### src/rtl/bnn_pix_packer.sv
// Binarizes a serial pixel stream against a threshold and packs WIDTH0 pixels per vector.
// A full frame loads vecX one edge after its last beat; a second frame waits in asm and stalls pix_ready.
module bnn_pix_packer #(
   parameter int WIDTH0 = 784,
   parameter int PIX_W  = 8,
   parameter int CNT_W  = 8
) (
   input  logic              clk,
   input  logic              rst,
   input  logic [PIX_W-1:0]  thresh,
   input  logic [PIX_W-1:0]  pix,
   input  logic              pix_sof,
   input  logic              pix_valid,
   output logic              pix_ready,
   output logic [WIDTH0-1:0] vecX,
   output logic              vecX_valid,
   input  logic              vecX_ready,
   output logic [CNT_W-1:0]  drop_cnt
);
   localparam int IDX_W = (WIDTH0 > 1) ? $clog2(WIDTH0) : 1;
   localparam logic [IDX_W-1:0] LAST_IDX = IDX_W'(WIDTH0 - 1);

   logic [WIDTH0-1:0] asmVec;
   logic [WIDTH0-1:0] asmNext;
   logic              asmFull;
   logic [IDX_W-1:0]  idx;
   logic [IDX_W-1:0]  curIdx;
   logic              accept;
   logic              pixBit;
   logic              midSof;
   logic              lastBeat;
   logic              slotFree;

   assign pix_ready = !asmFull;
   assign accept    = pix_valid && !asmFull;
   assign pixBit    = (pix >= thresh);
   // A mid-frame SOF restarts packing with this beat as pixel 0.
   assign midSof    = accept && pix_sof && (idx != '0);
   assign curIdx    = midSof ? '0 : idx;
   assign lastBeat  = accept && (curIdx == LAST_IDX);
   assign slotFree  = !vecX_valid || vecX_ready;

   always_comb begin
      asmNext         = asmVec;
      asmNext[curIdx] = pixBit;
   end

   always_ff @(posedge clk or negedge rst) begin
      if (!rst) begin
         asmVec     <= '0;
         asmFull    <= 1'b0;
         idx        <= '0;
         drop_cnt   <= '0;
         vecX       <= '0;
         vecX_valid <= 1'b0;
      end else begin
         if (accept) begin
            asmVec <= asmNext;
            idx    <= lastBeat ? '0 : curIdx + IDX_W'(1);
            if (midSof && (drop_cnt != '1))
               drop_cnt <= drop_cnt + CNT_W'(1);
         end

         // asmFull implies vecX_valid, so a ready consumer always frees the slot here.
         if (asmFull && vecX_ready) begin
            vecX       <= asmVec;
            vecX_valid <= 1'b1;
            asmFull    <= 1'b0;
         end else if (lastBeat && slotFree) begin
            vecX       <= asmNext;
            vecX_valid <= 1'b1;
         end else if (lastBeat) begin
            asmFull    <= 1'b1;
         end else if (vecX_valid && vecX_ready) begin
            vecX_valid <= 1'b0;
         end
      end
   end
endmodule

### config.mk
export PLATFORM = asap7
export DESIGN_NAME = bnn_pix_packer
export DESIGN_NICKNAME = d
export VERILOG_FILES = /design/src/rtl/bnn_pix_packer.sv
export SDC_FILE = /design/constraint.sdc
export NUM_CORES = 2
export LEC_CHECK = 0
export BUFFER_PORTS_ARGS = -buffer_cell BUFx4_ASAP7_75t_R
export CAP_MARGIN = 30
export CORE_ASPECT_RATIO = 0.5
export CORE_MARGIN = 2
export CORE_UTILIZATION = 35
export CORNER = BC
export DETAILED_ROUTE_END_ITERATION = 6
export GPL_TIMING_DRIVEN = 0
export PLACE_DENSITY = 0.55
export SLEW_MARGIN = 20
export SYNTH_ARGS = -nofsm -noshare
export SYNTH_HDL_FRONTEND = slang
export SYNTH_SLANG_ARGS = --single-unit
### constraint.sdc
# times in ps, capacitances in fF
create_clock -name clk -period 450 [get_ports clk]
set_input_delay 112.5 -clock clk [delete_from_list [all_inputs] [get_ports clk]]
set_output_delay 112.5 -clock clk [all_outputs]
set_load 5 [all_outputs]
### Yosys cells after proc, flatten, opt, wreduce, memory -nomap -nowiden

Index checks and enable logic that the tools add are counted.

| cells by class | value |
|---|---|
| add/sub/neg operators | 2 |
| multipliers | 0 |
| div/mod/pow operators | 0 |
| $lt $le $gt $ge | 3 |
| equal/unequal tests | 4 |
| shifts and indexed selects | 0 |
| mux-type cells | 14 |
| bitwise logic cells | 0 |
| reductions and logical operators | 19 |

Operators with widths:

| kind | count |
|---|---|
| $mux 784 | 2 |
| $bwmux 784 | 1 |
| $mux 10 | 2 |
| $lt 10x11->1 const B | 1 |
| $add 10x1->10 const B | 1 |
| $demux 1 s10 | 1 |
| $eq 10x10->1 const B | 1 |
| $ge 10x1->1 const B | 1 |
| $reduce_bool 10->1 | 1 |
| $logic_and 1x1->1 | 9 |
| $add 8x1->8 const B | 1 |
| $ge 8x8->1 | 1 |
| $mux 1 | 8 |
| $ne 8x8->1 const B | 1 |
| $reduce_and 2->1 | 3 |
| $reduce_bool 2->1 | 2 |
| $ne 3x1->1 const B | 1 |
| $reduce_bool 3->1 | 1 |
| $logic_not 1->1 | 2 |
| $ne 2x2->1 const B | 1 |
| $logic_or 1x1->1 | 1 |

| word-level totals | value |
|---|---|
| flip-flop bits (word level) | 1588 |
| bits in latches | 0 |
| RAM bits | 0 |
| bits in read-only memories | 0 |
| logic and storage cells | 48 |
| memories kept | 0 |

### Logic depth before layout (Yosys ltp)

| depth | value |
|---|---|
| depth after elaboration | 12 |
| depth in mapped cells | 11 |

### Least setup slack after synthesis

OpenSTA, ideal clock, no wires.

| timing | value |
|---|---|
| path kind | input -> register |
| from | input pix_valid |
| to | register asmVec[485] |
| library setup time | 14.7 ps |
| arrival | 308.9 ps |
| data required time | 435.3 ps |
| path slack | 126.4 ps |
| stages on the path | 10 |
| path through | BUFx4f AND3x2 BUFx6f BUFx6f OR4x2 BUFx6f OR4x1 OR2x2 NAND2x1 OA21x2 |

| between the ends | value |
|---|---|
| word-level cells in the longest chain between the ends | 9 |
| elaborated cells on any way between the ends | 10 |
| those cells by class | 2 x order compare; 4 x mux; 4 x reduce/logical |

RTL lines:

| what | line | RTL |
|---|---|---|
| from (decl) | 13 | `input logic pix_valid,` |
| $logic_and 1x1->1 * | 35 | `assign accept = pix_valid && !asmFull;` |
| $logic_and 1x1->1 (2 in series) | 38 | `assign midSof = accept && pix_sof && (idx != '0);` |
| $mux 10 | 39 | `assign curIdx = midSof ? '0 : idx;` |
| $lt 10x11->1 (implied by the code) or $ge 10x1->1 (tied branches) | 45 | `asmNext[curIdx] = pixBit;` |
| $logic_and 1x1->1 (implied by the code) | 45 |  |
| $mux 1 (implied by the code) | 45 |  |
| $demux 1 s10 | 45 |  |
| $bwmux 784 | 45 |  |
| to (signal assigned) | 58 | `asmVec <= asmNext;` |
| to (decl) | 23 | `logic [WIDTH0-1:0] asmVec;` |

Every way passes the cells marked *; elsewhere a longest branch is shown, timed or not.
A chain may end at the register's enable or synchronous reset.

==> run summary <==
outcome: finished with violations
failing checks: max-slew violations, negative setup slack
Detail Route Antenna Nets: 0
post-synthesis adder-cell area fraction: 0
GPL Wtd Cong: 0.6631
peak supply drop: 4.768 mV
sequential fraction of the synthesis area: 0.4833
Seq pwr share: 0.403
dpl ws: 8.384 ps
total core area: 0.003528 mm2
Synthesis Warnings: 1
Port Buffer Count: 813
commonest non-fill, non-tap cells in the layout: DFFASRHQNx1, TIEHIx1, OR3x1, OA21x2, INVx1
P per Cell Area: 8390 mW/mm2
Layout Nets: 11,360
sw power: 0.004017 W
Min-Delay Path Class: primary input to async pin
leakage: 866.1 nW
TNS Setup: -7336 ps
Slew Viols, Final: 34
drt pass-1 iters: 6
Setup-failing EPs final: 214
CP arrival: 635 ps
post-synthesis compound-gate area fraction: 0.2299
worst-margin pin slew: 353.8 ps
CTS Root Cell: BUFx16f
M3 Wirelength: 27,010 um
switching portion of total power: 0.3261
die area: 0.004081 mm2
drt via density: 9.217
#FFs+latches synth: 1,588
clk sinks: 1,588
Gate power share: 0.213
std cell rows: 155
post-synthesis simple-gate area fraction: 0.2019
f_max: 1900 MHz
Placed Instances: 11,780
Clock Power Share: 0.384
Area Overhead vs Synth: 17.88%
final hold vios: 0
Finished Cell Area: 0.001468 mm2
syn avg cell area: 0.1412 um2
WL/cell: 4.928 um
CTS tree: done
Crit. End Element: async pin
Worst Path Required: 559 ps
Power Internal: 0.008300 W
GRT Util Overall: 0.1634
clk slew on worst S/H paths: 16 ps
Post-synth top flop: DFFASRHQNx1
I/O Pins: 815
clock latency on the worst-skew pair: 98 ps
placed cell areas: 0.001420 mm2
Max Root-Sink Buffers: 3
Max-Cap Viols: 0
Final period util: 1.169
Clock Skews: 15.62 ps
Final WS setup: -76.23 ps
worst relative slew slack: -0.1056
total grt overflow: 0
Die W: 88.36 um
unique cell type count in the Yosys netlist: 47
final cell count without fillers: 11,940
via count: 110,100
Post-route DRC: 0
M4 WL: 10,700 um
Crit Path Class: primary input to async pin
Initial Util: 0.3531
first-pass GRT wire length: 74,720 um
vias in the first global route: 86,530
fin util: 0.4162
Critical Path Start Type: primary input
share of layout cells above drive strength 1: 0.3077
Die Span Y: 46.18 um
main combinational cell family by area after synthesis: compound AO/OA/AOI/OAI gates
fin crit period: 526.2 ps
drt total wl: 58,860 um
Synth Instances: 8,823
# H-tree levels: 3
Post-DP HPWL: 43,030 um
Num CTS Buffers: 79
largest net degree at the start of global routing: 120
Mapped Area: 0.001246 mm2
XOR/XNOR Fraction of Synth Area: 0.001159
ant diodes: 0
CP max FO: 102
M2 WL: 17,760 um
async set or reset register ratio after synthesis: 1.000
initial DRC count: 3,549
-- worst max-delay path, cell delays in order --
cell and delay (ps):
BUFx12 16, BUFx24 39, BUFx24 29, BUFx24 20, BUFx16f 35, BUFx16f 20
BUFx16f 40, BUFx16f 19
-- synth_stat cells (5+ instances only) --
master          n  area (um2)
BUFx2         728       53.07
OR2x2         282       24.67
OR3x1         935       81.79
INVx1         879       38.45
AOI21x1       204       23.79
OAI21x1       411       47.94
XNOR2x2         8       1.283
AO32x1        141       16.45
AO221x1       187       27.26
AND5x1         11       1.283
DFFASRHQNx1  1588       602.0
AND3x1        198       17.32
BUFx4f          6      0.6998
OA21x2        912       93.08
AO21x1        512       44.79
NAND2x1       639       55.90
AO21x2         12       1.225
BUFx3         113       9.885
NOR2x1        466       40.77
OA211x2       250       29.16
OAI22x1         5      0.7290
AND2x2        173       15.13
OR4x1          62       6.328
AND4x1         32       3.266
OR5x1          23       2.683
BUFx4           5      0.5103
BUFx6f         10       1.458
-- per-layer routing --
metal  track usage  share of wire  vias to the layer above
M1               -              -                    33240
M2          0.3278           0.30                    63180
M3          0.3176           0.46                    11580
M4          0.1087           0.18                     1908
M5         0.04674          0.050                      162
M6        0.009557         0.0078                        6
M7               0       0.000068                        -
-- kinds of logic (layout without fill, tap and decap cells) --
kind of cell              Yosys count  count (layout)
buffers and inverters            1742            2729
xor gates and xnor gates            9               9
and+or+nand+nor                  2838            2838
AOI/OAI and AO/OA                2645            2645
DFF                              1588            1588
other                               1            1588
-- sequential cells by signal, summed over array words and instances, names as in the netlist --
name / count
asmVec: 784
vecX: 784
idx: 10
drop_cnt: 8
asmFull: 1
vecX_valid: 1
-- through the flow --
stage | hold slack, ps | total power [W]
2_1_floorplan | 36.88 | 0.006526
3_3_place_gp | 38.01 | 0.008155
3_5_place_dp | 38.15 | 0.007638
4_1_cts | 1.899 | 0.01223
5_1_grt | 20.51 | 0.01249
6_report | 24.11 | 0.01232
-- final timing paths --
check / start / end / slack (ps) / cells after the start
worst max-delay path: rst / asmVec[311] / -76 / 8
max in group clk: asmFull / asmVec[43] / 33 / 11
worst min register to register: vecX[119] / vecX[119] / 38 / 1
worst max register to register: asmFull / asmVec[43] / 33 / 11
min in group clk: vecX_ready / asmFull / 34 / 2
worst min-delay path: rst / vecX[238] / 24 / 1
-- power by group through the flow --
stage	logic, W	registers (W)	clock network, W
floorplan	0.00147	0.00505	0
global placement	0.00254	0.00562	0
detailed placement	0.00256	0.00508	0
CTS	0.00257	0.00497	0.00470
global route	0.00268	0.00497	0.00485
finish	0.00262	0.00496	0.00473
-- layout make-up --
type,count,area [um2]
timing repair buffer,848,93.84
clock buffer,100,38.21
buffer,863,65.74
inverter,879,38.45
sequential,1588,602.0
fill,18130,2059
clock inverter,39,5.365
multi-input combinational,5492,539.3
tie,1588,69.46
tap,545,15.89
-- what timing repair did --
action                                  in CTS  in global routing
resized for setup                            0                  1
endpoints found under the setup margin       0                286
setup buffers                                0                  4
hold buffers                                 0                  0
Power figures use the tool's default switching activity.
